Note: the PDK is modified. The flow below ran on IHP SG13G2 with a modified .lib file, in which the cells' delays, pin capacitances and power were randomly rescaled. The results are therefore not those of the original IHP SG13G2. The other PDK files (.lef, .gds, wire RC) are unchanged.

`src/rtl/layer_sequencer.sv`:
```
// Layer sequencer: for each node, multiply-accumulates NUM_IN activation/weight
// pairs, adds the node bias, applies a ReLU clamp and writes the fixed-point result.
module layer_sequencer #(
   parameter int NUM_IN    = 5,
   parameter int NUM_NODES = 8,
   parameter int FRAC      = 13,
   localparam int AW = (NUM_IN > 1) ? $clog2(NUM_IN) : 1,
   localparam int WW = (NUM_NODES * NUM_IN > 1) ? $clog2(NUM_NODES * NUM_IN) : 1,
   localparam int NW = (NUM_NODES > 1) ? $clog2(NUM_NODES) : 1
) (
   input  logic          clk,
   input  logic          reset,
   input  logic          start,
   output logic          busy,
   output logic          done,
   output logic [AW-1:0] act_addr,
   output logic [WW-1:0] w_addr,
   output logic [NW-1:0] bias_addr,
   input  logic [31:0]   act_data,
   input  logic [31:0]   w_data,
   input  logic [31:0]   bias_data,
   output logic          out_we,
   output logic [NW-1:0] out_idx,
   output logic [31:0]   out_data
);

   localparam int KW = $clog2(NUM_IN + 1);

   typedef enum logic [1:0] {IDLE, MAC, ACT, DONE} state_t;

   state_t        state, state_next;
   logic [KW-1:0] k;
   logic [NW-1:0] node;
   logic [31:0]   acc;
   logic [31:0]   sum;
   logic          last_k;
   logic          last_node;

   assign last_k    = (k == KW'(NUM_IN));
   assign last_node = (node == NW'(NUM_NODES - 1));
   assign bias_addr = node;
   assign out_idx   = node;

   // NOTE: all sequential state uses non-blocking assignments so every register
   // samples pre-edge values, independent of the order of the statements.
   always_ff @(posedge clk) begin
      if (reset) state <= IDLE;
      else       state <= state_next;
   end

   always_ff @(posedge clk) begin
      if (reset) begin
         k    <= '0;
         node <= '0;
         acc  <= '0;
      end else begin
         unique case (state)
            IDLE: begin
               k    <= '0;
               node <= '0;
               acc  <= '0;
            end
            MAC: begin
               k <= k + KW'(1);
               // Operand data lags its address by one cycle, so k=0 only issues.
               if (k != '0) acc <= acc + act_data * w_data;
            end
            ACT: begin
               k   <= '0;
               acc <= '0;
               if (!last_node) node <= node + NW'(1);
            end
            DONE: begin
               k <= '0;
            end
            default: ;
         endcase
      end
   end

   // NOTE: every output and next-state value gets a default first, so no path
   // through the case leaves a variable unassigned and no latch is inferred.
   always_comb begin
      state_next = state;
      busy       = 1'b0;
      done       = 1'b0;
      out_we     = 1'b0;
      out_data   = '0;
      act_addr   = '0;
      w_addr     = '0;
      sum        = acc + bias_data;

      unique case (state)
         IDLE: begin
            if (start) state_next = MAC;
         end
         MAC: begin
            busy = 1'b1;
            if (k < KW'(NUM_IN)) begin
               act_addr = AW'(k);
               w_addr   = WW'(node) * WW'(NUM_IN) + WW'(k);
            end
            if (last_k) state_next = ACT;
         end
         ACT: begin
            busy   = 1'b1;
            out_we = 1'b1;
            // ReLU: negative sums clamp to zero, otherwise take the 16-bit field.
            if (!sum[31]) out_data = {16'h0000, sum[FRAC+15:FRAC]};
            state_next = last_node ? DONE : MAC;
         end
         DONE: begin
            done       = 1'b1;
            state_next = IDLE;
         end
         default: state_next = IDLE;
      endcase
   end

endmodule

```
`config.mk`:
```
export PLATFORM = ihp-sg13g2
export DESIGN_NAME = layer_sequencer
export DESIGN_NICKNAME = d
export VERILOG_FILES = /design/src/rtl/layer_sequencer.sv
export SDC_FILE = /design/constraint.sdc
export NUM_CORES = 1
export LEC_CHECK = 0
export CORE_MARGIN = 18
export CORE_UTILIZATION = 60
export DETAILED_ROUTE_END_ITERATION = 16
export DONT_BUFFER_PORTS = 1
export LIB_FILES = /design/modified/sg13g2_stdcell_typ_1p20V_25C.lib
export PLACE_DENSITY = 0.82
export SETUP_SLACK_MARGIN = 0.4
export SYNTH_ARGS = -nofsm -noshare
export SYNTH_HDL_FRONTEND = slang
export SYNTH_SLANG_ARGS = --single-unit
```
`constraint.sdc`:
```
create_clock -name clk -period 9.1 [get_ports clk]
set_input_delay 0.91 -clock clk [delete_from_list [all_inputs] [get_ports clk]]
set_output_delay 0.91 -clock clk [all_outputs]
set_load 0.05 [all_outputs]
```
`ihp-sg13g2_excerpts/config.mk`:
```
# Excerpt of ihp-sg13g2/config.mk
# The design's config.mk overrides what is set with ?=.
export DONT_USE_CELLS += \
sg13g2_lgcp_1 \
sg13g2_sighold \
sg13g2_slgcp_1 \
sg13g2_dfrbp_2
export CORE_MARGIN ?= 17.5
export PLACE_DENSITY ?= 0.65
export MIN_ROUTING_LAYER    ?= Metal2
export MAX_ROUTING_LAYER    ?= Metal5
```
`ihp-sg13g2_excerpts/tech.lef`:
```
# Excerpt of ihp-sg13g2/lef/sg13g2_tech.lef
LAYER Metal2
  TYPE ROUTING ;
  DIRECTION VERTICAL ;
  PITCH 0.48 ;
  WIDTH 0.20 ;
END Metal2
LAYER Metal3
  TYPE ROUTING ;
  DIRECTION HORIZONTAL ;
  PITCH 0.42 ;
  WIDTH 0.20 ;
END Metal3
LAYER Metal4
  TYPE ROUTING ;
  DIRECTION VERTICAL ;
  PITCH 0.48 ;
  WIDTH 0.20 ;
END Metal4
LAYER Metal5
  TYPE ROUTING ;
  DIRECTION HORIZONTAL ;
  PITCH 0.42 ;
  WIDTH 0.20 ;
END Metal5
# Excerpt of ihp-sg13g2/lef/sg13g2_stdcell.lef
SITE CoreSite
  CLASS CORE ;
  SIZE 0.48 BY 3.78 ;
END CoreSite
```
`ihp-sg13g2_excerpts/setRC.tcl`:
```
# Excerpt of ihp-sg13g2/setRC.tcl
# Resistance in kohm and capacitance in pF, per um of wire. Final timing uses extracted values instead.
set_layer_rc -layer Metal2 -resistance 2.53519E-03 -capacitance 1.69121E-04
set_layer_rc -layer Metal3 -resistance 1.54329E-03 -capacitance 1.82832E-04
set_layer_rc -layer Metal4 -resistance 6.31424E-04 -capacitance 1.66454E-04
set_layer_rc -layer Metal5 -resistance 6.84051E-04 -capacitance 8.57431E-05
set_wire_rc -signal -resistance 2.07259E-03 -capacitance 1.73072E-04
set_wire_rc -clock -resistance 2.48603E-03 -capacitance 1.44812E-04
```
`ihp-sg13g2_excerpts/modified/cells.lib`:
```
/* modified .lib (not the original values) */
/* An excerpt, not the whole library; the values are the modified ones that the flow read. Cells:
   for some kinds of gate, the type with the most instances after synthesis of the first run. Some
   cells of the worst setup path after synthesis of the first run are included. Delay tables are
   given for some arcs of that path, cut to the rows and columns near its slews and loads. Where
   several tables fit an arc's edges, the slowest sets its delay; tables that set no delay on this
   path are left out. The other tables are samples, cut to their first index points. Everything else
   is left out. */
/* /design/modified/sg13g2_stdcell_typ_1p20V_25C.lib (modified) */
library (sg13g2_stdcell_typ_1p20V_25C) {
  delay_model : table_lookup;
  capacitive_load_unit (1,pf);
  leakage_power_unit : "1pW";
  time_unit : "1ns";
  voltage_unit : "1V";
  nom_voltage : 1.2;
  power_lut_template (POWER_7x7ds1) {
    variable_1 : input_transition_time;
    variable_2 : total_output_net_capacitance;
  }
  lu_table_template (TIMING_DELAY_7x7ds1) {
    variable_1 : input_net_transition;
    variable_2 : total_output_net_capacitance;
  }
  cell (sg13g2_a21oi_1) {
    area : 9.072;
    cell_leakage_power : 48.0803;
    pin (Y) {
      direction : "output";
      function : "!((A1*A2)+B1)";
    }
    pin (A1) {
      direction : "input";
      capacitance : 0.00289336;
    }
    pin (A2) {
      direction : "input";
      capacitance : 0.00292751;
    }
    pin (B1) {
      direction : "input";
      capacitance : 0.00276316;
    }
  }
  cell (sg13g2_a221oi_1) {
    area : 14.5152;
    pin (Y) {
      direction : "output";
      function : "!((A1*A2)+(B1*B2)+C1)";
      timing () {
        related_pin : "A1";
        timing_sense : negative_unate;
        timing_type : combinational;
        when : "(A2 * B1 * !B2 * !C1)";
        cell_rise (TIMING_DELAY_7x7ds1) {
          index_1 ("0.0966, 0.174, 0.3294");
          index_2 ("0.001, 0.0234");
          values ( \
            "0.194597, 0.486432", \
            "0.222928, 0.519484", \
            "0.263605, 0.578811" \
          );
        }
      }
    }
    pin (A1) {
      direction : "input";
      capacitance : 0.00284789;
    }
    pin (A2) {
      direction : "input";
      capacitance : 0.00288237;
    }
    pin (B1) {
      direction : "input";
      capacitance : 0.00280755;
    }
    pin (B2) {
      direction : "input";
      capacitance : 0.00289977;
    }
    pin (C1) {
      direction : "input";
      capacitance : 0.00274166;
    }
  }
  cell (sg13g2_and2_1) {
    area : 9.072;
    cell_leakage_power : 77.0616;
    pin (X) {
      direction : "output";
      function : "(A*B)";
    }
    pin (A) {
      direction : "input";
      capacitance : 0.0029748;
    }
    pin (B) {
      direction : "input";
      capacitance : 0.00296726;
    }
  }
  cell (sg13g2_and3_2) {
    area : 12.7008;
    pin (X) {
      direction : "output";
      function : "(A*B*C)";
      timing () {
        related_pin : "C";
        timing_sense : positive_unate;
        timing_type : combinational;
        cell_rise (TIMING_DELAY_7x7ds1) {
          index_1 ("0.0186, 0.0966");
          index_2 ("0.001, 0.0468");
          values ( \
            "0.130011, 0.222478", \
            "0.161234, 0.253989" \
          );
        }
      }
    }
    pin (A) {
      direction : "input";
      capacitance : 0.00298872;
    }
    pin (B) {
      direction : "input";
      capacitance : 0.00295303;
    }
    pin (C) {
      direction : "input";
      capacitance : 0.00295757;
    }
  }
  cell (sg13g2_buf_1) {
    area : 7.2576;
    cell_leakage_power : 88.2536;
    pin (X) {
      direction : "output";
      function : "A";
    }
    pin (A) {
      direction : "input";
      capacitance : 0.00296504;
    }
  }
  cell (sg13g2_buf_16) {
    area : 45.36;
    pin (X) {
      direction : "output";
      function : "A";
      timing () {
        related_pin : "A";
        timing_sense : positive_unate;
        timing_type : combinational;
        cell_rise (TIMING_DELAY_7x7ds1) {
          index_1 ("0.0186, 0.0966");
          index_2 ("0.001, 0.3744");
          values ( \
            "0.0895514, 0.207907", \
            "0.149776, 0.270042" \
          );
        }
      }
    }
    pin (A) {
      direction : "input";
      capacitance : 0.0223354;
    }
  }
  cell (sg13g2_dfrbpq_1) {
    area : 48.9888;
    cell_leakage_power : 347.151;
    pin (Q) {
      direction : "output";
      function : "IQ";
      timing () {
        related_pin : "CLK";
        timing_sense : non_unate;
        timing_type : rising_edge;
        cell_rise (TIMING_DELAY_7x7ds1) {
          index_1 ("0.0186, 0.0966, 0.174");
          index_2 ("0.001, 0.0234");
          values ( \
            "0.148496, 0.210478", \
            "0.184189, 0.246717", \
            "0.208574, 0.270987" \
          );
        }
      }
    }
    pin (CLK) {
      direction : "input";
      capacitance : 0.0025758;
    }
    pin (D) {
      direction : "input";
      capacitance : 0.00132025;
    }
    pin (RESET_B) {
      direction : "input";
      capacitance : 0.00473059;
    }
    ff (IQ,IQN) {
      clear : "RESET_B'";
      clocked_on : "CLK";
      next_state : "D";
    }
  }
  cell (sg13g2_inv_1) {
    area : 5.4432;
    cell_leakage_power : 44.7323;
    pin (Y) {
      direction : "output";
      function : "!(A)";
      timing () {
        related_pin : "A";
        timing_sense : negative_unate;
        timing_type : combinational;
        cell_rise (TIMING_DELAY_7x7ds1) {
          index_1 ("0.0186, 0.0966, 0.174");
          index_2 ("0.001, 0.0234, 0.039");
          values ( \
            "0.0271454, 0.112064, 0.169141", \
            "0.0525801, 0.16814, 0.227491", \
            "0.0652863, 0.21256, 0.278833" \
          );
        }
      }
    }
    pin (A) {
      direction : "input";
      capacitance : 0.00275275;
    }
  }
  cell (sg13g2_mux2_1) {
    area : 18.144;
    cell_leakage_power : 120.706;
    pin (X) {
      direction : "output";
      function : "(!S*A0)+(S*A1)";
      timing () {
        related_pin : "A0";
        timing_sense : positive_unate;
        timing_type : combinational;
        cell_rise (TIMING_DELAY_7x7ds1) {
          index_1 ("0.0186, 0.0966");
          index_2 ("0.001, 0.0234");
          values ( \
            "0.087094, 0.164946", \
            "0.126244, 0.204463" \
          );
        }
      }
    }
    pin (A0) {
      direction : "input";
      capacitance : 0.0030308;
    }
    pin (A1) {
      direction : "input";
      capacitance : 0.00314422;
    }
    pin (S) {
      direction : "input";
      capacitance : 0.00550484;
    }
  }
  cell (sg13g2_nand2_1) {
    area : 7.2576;
    cell_leakage_power : 34.1232;
    pin (Y) {
      direction : "output";
      function : "!(A*B)";
      internal_power () {
        related_pin : "B";
        rise_power (POWER_7x7ds1) {
          index_1 ("0.0186, 0.0966, 0.174");
          index_2 ("0.001, 0.0234, 0.039");
          values ( \
            "0.00226342, 0.00243461, 0.00240597", \
            "0.00208641, 0.00227666, 0.00228269", \
            "0.0022214, 0.0022051, 0.00224816" \
          );
        }
      }
    }
    pin (A) {
      direction : "input";
      capacitance : 0.00363627;
    }
    pin (B) {
      direction : "input";
      capacitance : 0.00375243;
    }
  }
  cell (sg13g2_nand2b_1) {
    area : 9.072;
    pin (Y) {
      direction : "output";
      function : "!(!A_N*B)";
      timing () {
        related_pin : "A_N";
        timing_sense : positive_unate;
        timing_type : combinational;
        cell_rise (TIMING_DELAY_7x7ds1) {
          index_1 ("0.0966, 0.174, 0.3294");
          index_2 ("0.001, 0.0234");
          values ( \
            "0.113637, 0.201475", \
            "0.141612, 0.230254", \
            "0.18103, 0.272651" \
          );
        }
      }
    }
    pin (A_N) {
      direction : "input";
      capacitance : 0.00282515;
    }
    pin (B) {
      direction : "input";
      capacitance : 0.00381197;
    }
  }
  cell (sg13g2_nor2_1) {
    area : 7.2576;
    cell_leakage_power : 33.1694;
    pin (Y) {
      direction : "output";
      function : "!(A+B)";
      timing () {
        related_pin : "A";
        timing_sense : negative_unate;
        timing_type : combinational;
        cell_rise (TIMING_DELAY_7x7ds1) {
          index_1 ("0.0186, 0.0966, 0.174");
          index_2 ("0.001, 0.0234, 0.039");
          values ( \
            "0.0549517, 0.226521, 0.344132", \
            "0.0859499, 0.267292, 0.385299", \
            "0.102793, 0.302867, 0.422378" \
          );
        }
      }
    }
    pin (A) {
      direction : "input";
      capacitance : 0.003588;
    }
    pin (B) {
      direction : "input";
      capacitance : 0.00344449;
    }
  }
  cell (sg13g2_o21ai_1) {
    area : 9.072;
    cell_leakage_power : 83.5824;
    pin (Y) {
      direction : "output";
      function : "!((A1+A2)*B1)";
      timing () {
        related_pin : "B1";
        timing_sense : negative_unate;
        timing_type : combinational;
        when : "(!A1 * A2)";
        cell_rise (TIMING_DELAY_7x7ds1) {
          index_1 ("0.0966, 0.174, 0.3294");
          index_2 ("0.001, 0.0234");
          values ( \
            "0.0629899, 0.185543", \
            "0.0787655, 0.231147", \
            "0.101124, 0.304386" \
          );
        }
      }
      internal_power () {
        related_pin : "B1";
        rise_power (POWER_7x7ds1) {
          index_1 ("0.0186, 0.0966, 0.174");
          index_2 ("0.001, 0.0234, 0.039");
          values ( \
            "0.00226124, 0.00294696, 0.00293678", \
            "0.00205646, 0.00263182, 0.00268385", \
            "0.00225444, 0.00243867, 0.00262073" \
          );
        }
      }
    }
    pin (A1) {
      direction : "input";
      capacitance : 0.00350641;
    }
    pin (A2) {
      direction : "input";
      capacitance : 0.00347422;
    }
    pin (B1) {
      direction : "input";
      capacitance : 0.00333802;
    }
  }
  cell (sg13g2_or2_1) {
    area : 9.072;
    cell_leakage_power : 65.4901;
    pin (X) {
      direction : "output";
      function : "(A+B)";
      timing () {
        related_pin : "A";
        timing_sense : positive_unate;
        timing_type : combinational;
        cell_rise (TIMING_DELAY_7x7ds1) {
          index_1 ("0.0186, 0.0966, 0.174");
          index_2 ("0.001, 0.0234");
          values ( \
            "0.0918777, 0.199416", \
            "0.152455, 0.260846", \
            "0.19152, 0.301328" \
          );
        }
      }
    }
    pin (A) {
      direction : "input";
      capacitance : 0.00232062;
    }
    pin (B) {
      direction : "input";
      capacitance : 0.00215929;
    }
  }
  cell (sg13g2_tiehi) {
    area : 7.2576;
    cell_leakage_power : 31.9364;
    pin (L_HI) {
      direction : "output";
      function : "1";
    }
  }
  cell (sg13g2_xnor2_1) {
    area : 14.5152;
    cell_leakage_power : 112.965;
    pin (Y) {
      direction : "output";
      function : "!(A^B)";
      timing () {
        related_pin : "A";
        timing_sense : non_unate;
        timing_type : combinational;
        cell_fall (TIMING_DELAY_7x7ds1) {
          index_1 ("0.174, 0.3294");
          index_2 ("0.001, 0.0234, 0.039");
          values ( \
            "0.1324, 0.293122, 0.386709", \
            "0.168199, 0.365939, 0.470234" \
          );
        }
      }
      internal_power () {
        related_pin : "B";
        rise_power (POWER_7x7ds1) {
          index_1 ("0.0186, 0.0966, 0.174");
          index_2 ("0.001, 0.0234");
          values ( \
            "0.00668191, 0.00665414", \
            "0.00639867, 0.0065311", \
            "0.00640336, 0.00654281" \
          );
        }
      }
    }
    pin (A) {
      direction : "input";
      capacitance : 0.0069148;
    }
    pin (B) {
      direction : "input";
      capacitance : 0.00625862;
    }
  }
}
```
The following results are with the modified .lib, not the original.
# Yosys cells after proc, flatten, opt, wreduce, memory -nomap -nowiden
# Cells that the tools add are included.
# classes
muxes,18
multipliers,2
n_addsub,5
n_reduce_logical,10
order_cmp,1
n_eq_ne,9
# op_table
cell,n
$add 32x32->32,2
$pmux 32 s2,1
$mul 32x32->32,1
$mux 16,2
$mux 32,1
$mux 6,2
$pmux 3 s2,2
$mux 3,3
$ne 2x2->1 const B,4
$pmux 2 s4,1
$add 3x1->3 const B,2
$add 6x3->6,1
$eq 3x3->1 const B,2
$mul 3x3->6 const B,1
$mux 2,3
$reduce_and 2->1,3
$eq 2x2->1 const B,2
$reduce_bool 2->1,2
$reduce_or 2->1,2
$lt 3x3->1 const B,1
$mux 1,3
$reduce_bool 3->1,1
$reduce_or 3->1,1
$eq 2x1->1 const B,1
$logic_not 2->1,1
# totals
output_inout_bits,50
reg_bits,40
inputBits,99
word_cells,49

# Depth between registers and ports, before layout
# Gate-level depths: netlist of the first run.
# depth
word_depth,4
ltp_mapped,35
mapped_depth_nobuf,24

# Worst setup path after synthesis of the first run
# Ideal clock, no wire load.
# synth_path
kind,input -> register
from,input act_data[5]
to,register acc[30]
arrival_time_ns,6.868
path_slack_ns,2.102
path_stages,32
cell_sequence,buf_8 > buf_16 > buf_4 > nand4_1 > o21ai_1 > buf_2 > or2_1 > a22oi_1 > a221oi_1 > xor2_1 > xnor2_1 > a221oi_1 > buf_2 > xnor2_1 > xor2_1 > a22oi_1 > nor2_1 > a221oi_1 > or4_1 > nand4_1 > buf_4 > a221oi_1 > a22oi_1 > buf_4 > o21ai_1 > buf_4 > and3_2 > o21ai_1 > a221oi_1 > nand2b_1 > xnor2_1 > o21ai_1
# synth_via
elab_chain_len,4
# synth_lines
item,line_no,source
from (decl),19,"input logic [31:0] act_data,"
$mul 32x32->32,66,if (k != '0) acc <= acc + act_data * w_data;
$add 32x32->32,66,
$mux 32,66,
$pmux 32 s2,57,unique case (state)
to (signal assigned),66,
to (decl),34,logic [31:0] acc;
# Every way passes these cells. The select of a mux whose other input is x is not followed.
# A chain may end at the register's enable or synchronous reset.

# Final worst setup path of the first run
# layout_path
from,input act_data[3]
to,register acc[30]
# The elaborated chain is that of the path after synthesis.

# Cells and area after synthesis of the first run, for the excerpt's cell types
# synth_cells_by_type
cell_type,n,total_area_um2
nand2_1,821,5958.5
xnor2_1,760,11031.6
o21ai_1,461,4182.2
nor2_1,284,2061.2
buf_1,271,1966.8
a21oi_1,246,2231.7
and2_1,154,1397.1
inv_1,124,675.0
or2_1,109,988.8
nand2b_1,90,816.5
a221oi_1,74,1074.1
dfrbpq_1,40,1959.6
mux2_1,29,526.2
buf_16,9,408.2
and3_2,1,12.7
tiehi,1,7.3
types not in the excerpt (23),1315,16266.6
total,4789,51563.9

# Worst setup path after synthesis of the first run, arc by arc
# Ideal clock, no wire load.
# synth_launch
kind,input -> register
port_arrival_ns,0.9100
# synth_path_arcs
cell_type,pins,edges,input_slew_ns,fanout,load_pF,cell_delay_ns,t_out_ns
buf_8,A->X,rise->rise,0.0000,4,0.0415,0.1002,1.0102
buf_16,A->X,rise->rise,0.0531,10,0.0395,0.1285,1.1387
buf_4,A->X,rise->rise,0.0405,10,0.0356,0.1775,1.3162
nand4_1,B->Y,rise->fall,0.0842,1,0.0032,0.1481,1.4642
o21ai_1,B1->Y,fall->rise,0.1105,1,0.0035,0.0800,1.5442
buf_2,A->X,rise->rise,0.1141,5,0.0181,0.2012,1.7454
or2_1,A->X,rise->rise,0.0823,2,0.0067,0.1688,1.9143
a22oi_1,A2->Y,rise->fall,0.0645,2,0.0065,0.1300,2.0443
a221oi_1,A1->Y,fall->rise,0.1221,2,0.0127,0.3572,2.4015
xor2_1,B->X,rise->rise,0.3328,2,0.0125,0.3129,2.7144
xnor2_1,A->Y,rise->fall,0.2102,3,0.0167,0.2596,2.9740
a221oi_1,A1->Y,fall->rise,0.1835,1,0.0035,0.2585,3.2325
[... 8 more ...],-,-,-,-,-,-,-
buf_4,A->X,fall->fall,0.1351,5,0.0153,0.1957,5.0047
a221oi_1,B2->Y,fall->rise,0.0498,1,0.0030,0.1972,5.2020
a22oi_1,A2->Y,rise->fall,0.1696,1,0.0046,0.1676,5.3696
buf_4,A->X,fall->fall,0.1013,3,0.0138,0.1766,5.5462
o21ai_1,A2->Y,fall->rise,0.0456,1,0.0051,0.1230,5.6692
buf_4,A->X,rise->rise,0.1242,4,0.0138,0.2141,5.8833
and3_2,C->X,rise->rise,0.0574,3,0.0108,0.1653,6.0486
o21ai_1,A2->Y,rise->fall,0.0550,3,0.0094,0.1103,6.1588
a221oi_1,A1->Y,fall->rise,0.1049,2,0.0084,0.2945,6.4533
nand2b_1,A_N->Y,rise->rise,0.2519,1,0.0070,0.1854,6.6386
xnor2_1,A->Y,rise->rise,0.0835,1,0.0037,0.1475,6.7862
o21ai_1,A2->Y,rise->fall,0.1034,1,0.0013,0.0822,6.8684
# synth_capture
arrival_time_ns,6.8684
t_required_ns,8.9708
path_slack_ns,2.1024

The following results are with the modified .lib, not the original.
==> summary.md, run 1 <==
| Metric | Value |
|---|---|
| Run status | complete, no violations |
| Sequential cell area fraction in the yosys report | ~3.8% |
| R2R Path Start | acc[14]$_SDFFE_PP0P_ |
| Crit path from | act_data[3] |
| Post-route ant nets | 0 |
| WP buf/inv | 0 |
| Setup Skew | about 0.0044 ns |
| Initial core utilization | between 60% and 70% |
| Vias in the first global route | approximately 27000 |
| R2R setup slack | about 2.0 ns |
| Util after Layout | a little over half |
| Tapcell Cnt | 0 |
| Post-CTS sizing | 0 |
| Clock Latency Late Sink | about 0.31 ns |
| Remaining global-route overflow | 0 |
| Clock buffer depth | 2 |
| # hold bufs at CTS | 0 |
| Max-fanout violation count | 0 |
| Post-CTS Setup Bufs | 0 |
| Final Cycle Share | around 86% |
| RSZ-0062 raised after global routing | no |
| Root Buffer | buf_16 |
| Routed Metal2 length | about 52 mm |
| Initial antenna violation count | 0 |
| GRT Overall Usage | between 10% and 20% |
| Share of cells above drive strength 1 | less than 1% |
| Crit. path cell count | 24 |
| Crit-path cells | nand2_1, o21ai_1, or2_1, a22oi_1, a221oi_1, xor2_1, xnor2_1, a221oi_1, xnor2_1, xor2_1, a22oi_1, nor2_1, a221oi_1, or4_1, nand4_1, a221oi_1, a22oi_1, o21ai_1, and3_2, o21ai_1, a221oi_1, nand2b_1, xnor2_1, o21ai_1 |
| Final nets | about 4500 |
| Port Buffers | 0 |
| Hold Fails Final Rpt | 0 |
| DR vias | 29807 |
| CP startpoint kind | input pin |
| Inserted Diodes | 0 |
| Metal3 wire length | around 49 mm |
| Relative slew slack | approximately half |
| Crit path arrival time | around 8.0 ns |
| Count leader, synth | nand2_1 |
| Num rows | 77 |
| Fillers | ~5300 |
| Avg Synthesized Cell Area | 10.8 um^2 |
| Reg2reg end | acc[30]$_SDFFE_PP0P_ |
| Crit path time final | about 7.8 ns |
| #FFs+latches synth | 40 |
| CTS clock-pin slew for the worst setup and hold paths | 0.04 ns |
| Average wire per standard cell | approximately 25 um |
| Worst Reg2Reg Path Length in Cells | 24 |
| Worst-Margin Slew | around 1.2 ns |
| CTS tree | done |
| Worst Path Required | around 9.3 ns |
| Via density | just under 7 |
| Maximum clock rate | ~130 MHz |
| Gate Count Post-Synth | ~4800 |
| DRC viols | 0 |
| Critical path's top delay family | compound AO/OA/AOI/OAI gates |
| Area of the mapped netlist | 51600 um^2 |
| Busiest grt layer | Metal2 |
| Post-synth cell types | 39 |
| Main flop type after synthesis | dfrbpq_1 |
| Maxcap violations | 0 |
| Die Span Y | ~330 um |
| IO Count | 149 |
| Critical Path Sink Type | flip-flop |
| Routing usage on Metal3 | a little over a fifth |
| First DRT Iteration DRCs | around 1900 |
| Routed Metal4 length | approximately 9 mm |
| Die W | roughly 330 um |
| Area Growth Syn to Fin | -9.39% |
| Leading cell types by count after synthesis | 821 x nand2_1, 760 x xnor2_1, 461 x o21ai_1 |
| Die ar. | about 110000 um^2 |
| Synth Warn # | 1 |
| Crit path to | acc[30]$_SDFFE_PP0P_ |
| Gpl congestion | 0.485 |
| CP max stage cell | a221oi_1 |
| Drt total wl | 109 mm |
| Core footprint | 85200 um^2 |
| Hold WC Path Type | reg -> reg |
| CP most frequent cell | a221oi_1 |
| Max Slew Vio Count | 0 |
| CP peak stage delay | between 0.6 and 0.7 ns |
| CTS sink count | 40 |
| Metal4 Track Usage GR | less than 1% |
| CTS H-tree depth | 3 |
| TritonRoute pass-1 iters | 5 |
| Top post-synthesis cells by area | xnor2_1 21%, nand2_1 12%, o21ai_1 8.1% |
| Metal2 Use GR | a little under a third |
| Crit-path max FO | 53 |
| Yosys top cell area share | roughly a fifth |
| WS Path Type | in -> reg |
| Largest net degree at the start of global routing | 74 |
| CTS Buf Count | 9 |
| Largest area contributor in the netlist | xnor2_1 |
| Endpoints failing setup | 0 |
| TNS Setup | 0 ns |
| DP HPWL | approximately 85 mm |
| First-pass GRT wire length | about 170 mm |
==> sequential cells by signal (all words and copies together), names as in the netlist <==
signal,count
state,2
bias_addr,3
k,3
acc,32
==> worst min-delay path by stage <==
stage                              startpoint  cells after the start                   to  slack [ns]
after floorplan           acc[3]$_SDFFE_PP0P_                      2  acc[3]$_SDFFE_PP0P_        0.29
after global placement    acc[3]$_SDFFE_PP0P_                      2  acc[3]$_SDFFE_PP0P_        0.32
after detailed placement      k[0]$_SDFF_PP0_                      1      k[0]$_SDFF_PP0_        0.34
after CTS                     k[0]$_SDFF_PP0_                      1      k[0]$_SDFF_PP0_        0.35
after global routing      acc[3]$_SDFFE_PP0P_                      2  acc[3]$_SDFFE_PP0P_        0.37
final                     acc[3]$_SDFFE_PP0P_                      2  acc[3]$_SDFFE_PP0P_        0.34
==> cell families (layout without fill, tap and decap cells) <==
family | after synthesis | after routing | share of synthesized area (%)
mux | 30 | 30 | 1.09
xor+xnor | 1007 | 1007 | 28.3
other cells | 2 | 56 | 0.0281
simple gates | 2047 | 2047 | 33.9
buf+inv | 637 | 165 | 12.7
flops | 40 | 40 | 3.80
compound gates | 1026 | 1026 | 20.1
==> stage by stage <==
stage               setup slack [ns]  std cells  hold WS, ns  cell area, um^2
floorplan                       2.10       4843        0.289            52000
global placement                1.22       4362        0.323            46300
detailed placement             0.940       4362        0.337            46300
CTS                             1.28       4371        0.350            46700
global route                   0.596       4371        0.369            46700
finish                          1.32       4371        0.342            46700
==> cell type report <==
type / count / area [um^2] / area share [%]
clock buffers: 9 / 408 / 0.874
inverters: 125 / 686 / 1.47
multi-input cells: 4110 / 43000 / 92.1
flip-flops and latches: 40 / 1960 / 4.19
tie cells: 56 / 406 / 0.870
repair buffers: 31 / 225 / 0.481
==> metal layers <==
metal | vias to the layer above | part of all wire [%]
Metal1 | 14983 | -
Metal2 | 13499 | 47
Metal3 | 1305 | 45
Metal4 | 20 | 8.1
Metal5 | - | 0.15
==> placed cells by master (no fill, tap or decap), types with 2 or more instances in the layout <==
master,n
a22oi_1,131
and4_1,16
buf_1,31
nor3_1,99
nor4_1,34
a21oi_1,246
a21o_1,109
a221oi_1,74
dfrbpq_1,40
nand2_2,9
and2_1,154
inv_1,124
xnor2_1,760
nand3_1,113
nand2b_1,90
nand3b_1,22
a21oi_2,5
buf_16,9
nor2_1,284
tiehi,40
tielo,16
nor4_2,5
or3_1,41
nor3_2,2
xor2_1,247
nand2_1,821
nand4_1,134
and3_1,43
nor2b_1,61
o21ai_1,461
or4_1,9
or2_1,109
mux2_1,29
==> worst reg2reg max path: stages, from the launching register on <==
cell and delay [ns]:
dfrbpq_1 0.36, inv_1 0.43, o21ai_1 0.14, nand2_1 0.21, and2_1 0.13, a221oi_1 0.26
xnor2_1 0.33, xor2_1 0.32, xnor2_1 0.34, nand3_1 0.35, a221oi_1 0.34, nor4_1 0.17
xnor2_1 0.41, xnor2_1 0.34, nor4_2 0.24, nand4_1 0.42, a221oi_1 0.33, a22oi_1 0.35
o21ai_1 0.35, and3_2 0.27, o21ai_1 0.14, a221oi_1 0.33, nand2b_1 0.19, xnor2_1 0.15
o21ai_1 0.09
Power of run 1 is not shown: default switching activity piles up to over one toggle a cycle in this logic, so the estimate is an artifact.
==> inputs of run 2 (changes only) <==
- CORE_UTILIZATION: 60 -> 30
- PLACE_DENSITY: 0.82 -> 0.49
The following results are with the modified .lib, not the original.
==> run 2 against run 1 <==
  * Die area up 87%
  * Setup slack worse by 0.042 ns
  * Cell count up 0.46%
  * Register-to-register slack about the same
  * Critical path depth up 2
  * Highest routed layer unchanged
  * Non-clock buffer count up 20
==> summary.md, run 2 (synthesized netlist as in run 1, its figures left out) <==
| Metric | Value |
|---|---|
| Run status | complete, no violations |
| Average wire per standard cell | 28.8 um |
| Root Buffer | buf_16 |
| DP HPWL | 98.8 mm |
| CTS clock-pin slew for the worst setup and hold paths | roughly 0.040 ns |
| CTS tree | done |
| First-pass GRT wire length | ~190 mm |
| Worst Path Required | a little over 8 ns |
| Critical Path Sink Type | output pin |
| Clock buffer depth | 2 |
| Crit-path max FO | 6 |
| Core footprint | 171000 um^2 |
| First DRT Iteration DRCs | 1393 |
| # hold bufs at CTS | 0 |
| Gpl congestion | about 0.46 |
| Crit path arrival time | 6.91 ns |
| CTS H-tree depth | 3 |
| Num rows | between 100 and 150 |
| Post-route ant nets | 0 |
| Crit path time final | ~8 ns |
| CP startpoint kind | input pin |
| Largest net degree at the start of global routing | 74 |
| Endpoints failing setup | 0 |
| Remaining global-route overflow | 0 |
| Die Span Y | roughly 450 um |
| Max-fanout violation count | 0 |
| Maxcap violations | 0 |
| Clock Latency Late Sink | approximately 0.32 ns |
| Area Growth Syn to Fin | -9.11% |
| CP max stage cell | a21o_1 |
| Relative slew slack | between 40 and 50% |
| Worst-Margin Slew | approximately 1.4 ns |
| Top reg by flops | acc |
| Setup Skew | 0.0102 ns |
| Fillers | about 12000 |
| GRT Overall Usage | under 10% |
| Via density | 6.56 |
| Initial core utilization | 30.2% |
| Cell area after layout | 46900 um^2 |
| Inserted Diodes | 0 |
| Crit path to | out_data[14] |
| Reg2reg end | acc[30]$_SDFFE_PP0P_ |
| Hold WC Path Type | reg -> reg |
| Final Cycle Share | between 80% and 90% |
| CTS Buf Count | 9 |
| Die W | around 450 um |
| Share of cells above drive strength 1 | less than 1% |
| RSZ-0062 raised after global routing | no |
| Worst Reg2Reg Path Length in Cells | 23 |
| CP peak stage delay | approximately 0.45 ns |
| TNS Setup | 0 ns |
| Tapcell Cnt | 0 |
| Port Buffers | 0 |
| Initial antenna violation count | 0 |
| Commonest non-fill, non-tap cell in the layout | nand2_1 |
| DRC viols | 0 |
| R2R Path Start | acc[13]$_SDFFE_PP0P_ |
| Max Slew Vio Count | 0 |
| IO Count | between 100 and 150 |
| Hold Fails Final Rpt | 0 |
| Final nets | about 4500 |
| Drt total wl | between 100 and 150 mm |
| Vias in the first global route | ~27000 |
| DR vias | around 29000 |
| Most frequent cells in the layout | 821 x nand2_1, 760 x xnor2_1, 461 x o21ai_1 |
| Crit path from | bias_data[1] |
| Hold WS | between 0.3 and 0.4 ns |
| Maximum clock rate | between 100 and 150 MHz |
| WS Path Type | in -> out |
| TritonRoute pass-1 iters | 5 |
| FF+latch area | around 2000 um^2 |
| R2R setup slack | 1.99 ns |
| Max FFs per register | 32 |
| Die ar. | a little over 200000 um^2 |
| CTS sink count | 40 |
| Multi-input gate area | between 40000 and 50000 um^2 |
| Post-DP Area | about 46000 um^2 |
==> run 2: repair_timing <==
| item | CTS | global route |
|---|---|---|
| endpoints found under the setup margin | 0 | 2 |
| gates resized for setup | 0 | 0 |
| setup buffers | 0 | 2 |
==> run 2: worst min-delay path by stage <==
stage / slack (ns) / cells past startpoint / to / startpoint
final: 0.32 / 2 / acc[3]$_SDFFE_PP0P_ / acc[3]$_SDFFE_PP0P_
after global routing: 0.36 / 2 / acc[3]$_SDFFE_PP0P_ / acc[3]$_SDFFE_PP0P_
after CTS: 0.33 / 2 / acc[3]$_SDFFE_PP0P_ / acc[3]$_SDFFE_PP0P_
after detailed placement: 0.32 / 2 / acc[3]$_SDFFE_PP0P_ / acc[3]$_SDFFE_PP0P_
after global placement: 0.31 / 2 / acc[3]$_SDFFE_PP0P_ / acc[3]$_SDFFE_PP0P_
after floorplan: 0.29 / 2 / acc[3]$_SDFFE_PP0P_ / acc[3]$_SDFFE_PP0P_
==> run 2: layout make-up <==
cell class | instances | area share (%)
multi-input combinational | 4110 | 91.8
inverter | 125 | 1.46
tie | 56 | 0.867
clock buffer | 9 | 0.871
sequential | 40 | 4.18
timing repair buffer | 51 | 0.794
==> run 2: layer usage <==
layer / vias up / routed length, um / global-route usage (%)
Metal1: 15033 / - / -
Metal2: 13278 / 64000 / 18.0
Metal3: 467 / 58800 / 13.5
Metal4: 9 / 3390 / 0.0471
Metal5: - / 97 / 0
==> run 2: through the flow <==
| step | worst slack, ns | cells | util, % |
|---|---|---|---|
| 3_5_place_dp | 0.594 | 4380 | 27.2 |
| 2_1_floorplan | 2.10 | 4843 | - |
| 6_report | 1.28 | 4391 | 27.5 |
| 5_1_grt | 0.457 | 4391 | 27.5 |
| 3_3_place_gp | 0.673 | 4380 | 27.2 |
| 4_1_cts | 0.958 | 4389 | 27.5 |
==> run 2: critical path: cells and delay by family <==
kind                      cells  cell delay [ns]
xor gates and xnor gates      1             0.25
and+or+nand+nor               8             1.53
buffers and inverters         2             0.83
AOI/OAI and AO/OA            15             3.37
Power of run 2 is left out for the same reason.
==> inputs of run 3 (changes only) <==
- CTS_BUF_LIST: unset -> sg13g2_buf_4 sg13g2_buf_8
- PLACE_DENSITY: 0.49 -> 0.51
- clock period: 9.1 -> 7.03 ns (I/O delays scaled with it)
The following results are with the modified .lib, not the original.
==> run 3 against run 2 <==
  * The flow now finishes with violations (setup timing)
  * Cell count grew 6.9%
  * Hold slack gained 0.014 ns
  * Via count grew 4.8%
  * Non-clock buffer count grew 304
  * Sequential share of layout area shrank 0.23 points
  * Utilization grew 1.6 points
  * Clock skew grew 0.0086 ns
  * Die area is the same
  * Register-to-register slack lost 1.4 ns
  * Design area grew 5.7%
  * Setup slack lost 1.5 ns
  * Critical path type unchanged
  * Critical endpoint is now out_data[1]
==> summary.md, run 3 (synthesized netlist as in run 1, its figures left out) <==
| Metric | Value |
|---|---|
| Run status | finished with violations |
| Failing checks | setup timing |
| IO Count | approximately 150 |
| Hold WC Path Type | reg -> reg |
| Port Buffers | 0 |
| Crit path arrival time | about 6.5 ns |
| Max FFs per register | 32 |
| Final nets | 4796 |
| TritonRoute pass-1 iters | 5 |
| DR vias | slightly above 30000 |
| CTS tree | done |
| Core footprint | between 150000 and 200000 um^2 |
| Maxcap violations | 0 |
| Hold Fails Final Rpt | 0 |
| Crit-path max FO | 2 |
| Relative slew slack | 42.2% |
| Initial core utilization | between 30% and 40% |
| Worst-Margin Slew | about 1.4 ns |
| Setup Skew | approximately 0.019 ns |
| Worst Path Required | between 6 and 7 ns |
| Share of cells above drive strength 1 | 2.68% |
| Via density | 6.42 |
| Die ar. | ~200000 um^2 |
| Die Span Y | 451 um |
| RSZ-0062 raised after global routing | yes |
| CTS clock-pin slew for the worst setup and hold paths | about 0.06 ns |
| DP HPWL | roughly 100 mm |
| Critical Path Sink Type | output pin |
| Hold WS | around 0.34 ns |
| Maximum clock rate | 138 MHz |
| First DRT Iteration DRCs | approximately 1700 |
| CP startpoint kind | input pin |
| Initial antenna violation count | 0 |
| GRT Overall Usage | between 8 and 9% |
| Largest net degree at the start of global routing | 74 |
| Fin worst setup slack | -0.195 ns |
| Average wire per standard cell | approximately 28 um |
| Tapcell Cnt | 0 |
| TNS Setup | -0.372 ns |
| DRC viols | 0 |
| CTS sink count | 40 |
| Post-route ant nets | 0 |
| Most frequent cells in the layout | 812 x nand2_1, 760 x xnor2_1, 461 x o21ai_1 |
| Area Growth Syn to Fin | -3.88% |
| CP most frequent cell | buf_1 |
| Non-Filler Instances | 4695 |
| CP max stage cell | or3_1 |
| Drt total wl | approximately 130 mm |
| Top reg by flops | acc |
| Remaining global-route overflow | 0 |
| Clock buffer depth | 2 |
| Clock Latency Late Sink | 0.35 ns |
| Commonest non-fill, non-tap cell in the layout | nand2_1 |
| Max-fanout violation count | 0 |
| Num rows | roughly 110 |
| CP peak stage delay | approximately 0.23 ns |
| First-pass GRT wire length | between 150 and 200 mm |
| Max Slew Vio Count | 0 |
| Die W | between 400 and 500 um |
| Gpl congestion | approximately 0.46 |
| WS Path Type | in -> out |
| Vias in the first global route | 28691 |
| Inserted Diodes | 0 |
| Endpoints failing setup | 2 |
| Placed Cells | around 4600 |
| Root Buffer | buf_8 |
| Final Cycle Share | 103% |
| Crit path time final | between 7 and 8 ns |
| CTS H-tree depth | 3 |
| CTS Buf Count | 9 |
run 3: cell count changes in the layout (fill, tap and decap cells not counted), moves of 3 or more:
| cell | change |
|---|---|
| buf_8 | +31 |
| a21oi_2 | +10 |
| nor3_2 | +17 |
| buf_1 | +259 |
| buf_16 | -9 |
| nand2_1 | -9 |
| nor2_2 | +7 |
| a21oi_1 | -10 |
| nand2_2 | +9 |
| nor3_1 | -17 |
| nor2_1 | -7 |
| buf_2 | +20 |
| buf_4 | +3 |
run 3: stage by stage:
stage / area [um^2] / util (%) / worst slack (ns)
floorplan: 52000 / - / 0.302
global placement: 48400 / 28.4 / -0.163
detailed placement: 48400 / 28.4 / -0.226
CTS: 49300 / 28.9 / 0.306
global route: 49600 / 29.0 / -0.638
finish: 49600 / 29.0 / -0.195
run 3: final cells by class:
| type | count | area [um^2] |
|---|---|---|
| Sequential cell | 40 | 1960 |
| Timing Repair Buffer | 355 | 3000 |
| Multi-Input combinational cell | 4110 | 43300 |
| Fill cell | 12016 | 121000 |
| Inverter | 125 | 686 |
| Clock buffer | 9 | 212 |
| Tie cell | 56 | 406 |
run 3: what timing repair did:
action	CTS	global route
hold endpoints to repair	0	0
cloned	0	0
endpoints found under the setup margin	23	28
pin swaps	39	54
hold buffers	0	0
gates resized for setup	40	35
setup buffers	55	13
run 3: worst max-delay path, delay by kind of cell:
kind / cells / cell delay [ns]
AOI/OAI and AO/OA: 7 / 1.16
xor gates and xnor gates: 1 / 0.14
buffers and inverters: 29 / 3.97
and+or+nand+nor: 4 / 0.54
run 3: final timing paths:
path | start | to | slack, ns | cells after the start
min reg2reg | acc[3]$_SDFFE_PP0P_ | acc[3]$_SDFFE_PP0P_ | 0.34 | 2
min | acc[3]$_SDFFE_PP0P_ | acc[3]$_SDFFE_PP0P_ | 0.34 | 2
max reg2reg | acc[14]$_SDFFE_PP0P_ | acc[31]$_SDFFE_PP0P_ | 0.64 | 26
max | bias_data[1] | out_data[1] | -0.20 | 41
run 3: metal layers:
layer   global-route usage [%]  vias to the layer above  routed length [um]
Metal1                       -                    15643                   -
Metal4                   0.156                        8                4200
Metal5                       0                        -                  73
Metal2                    18.9                    13878               66900
Metal3                    13.5                      629               58800
Power of run 3 is left out for the same reason.
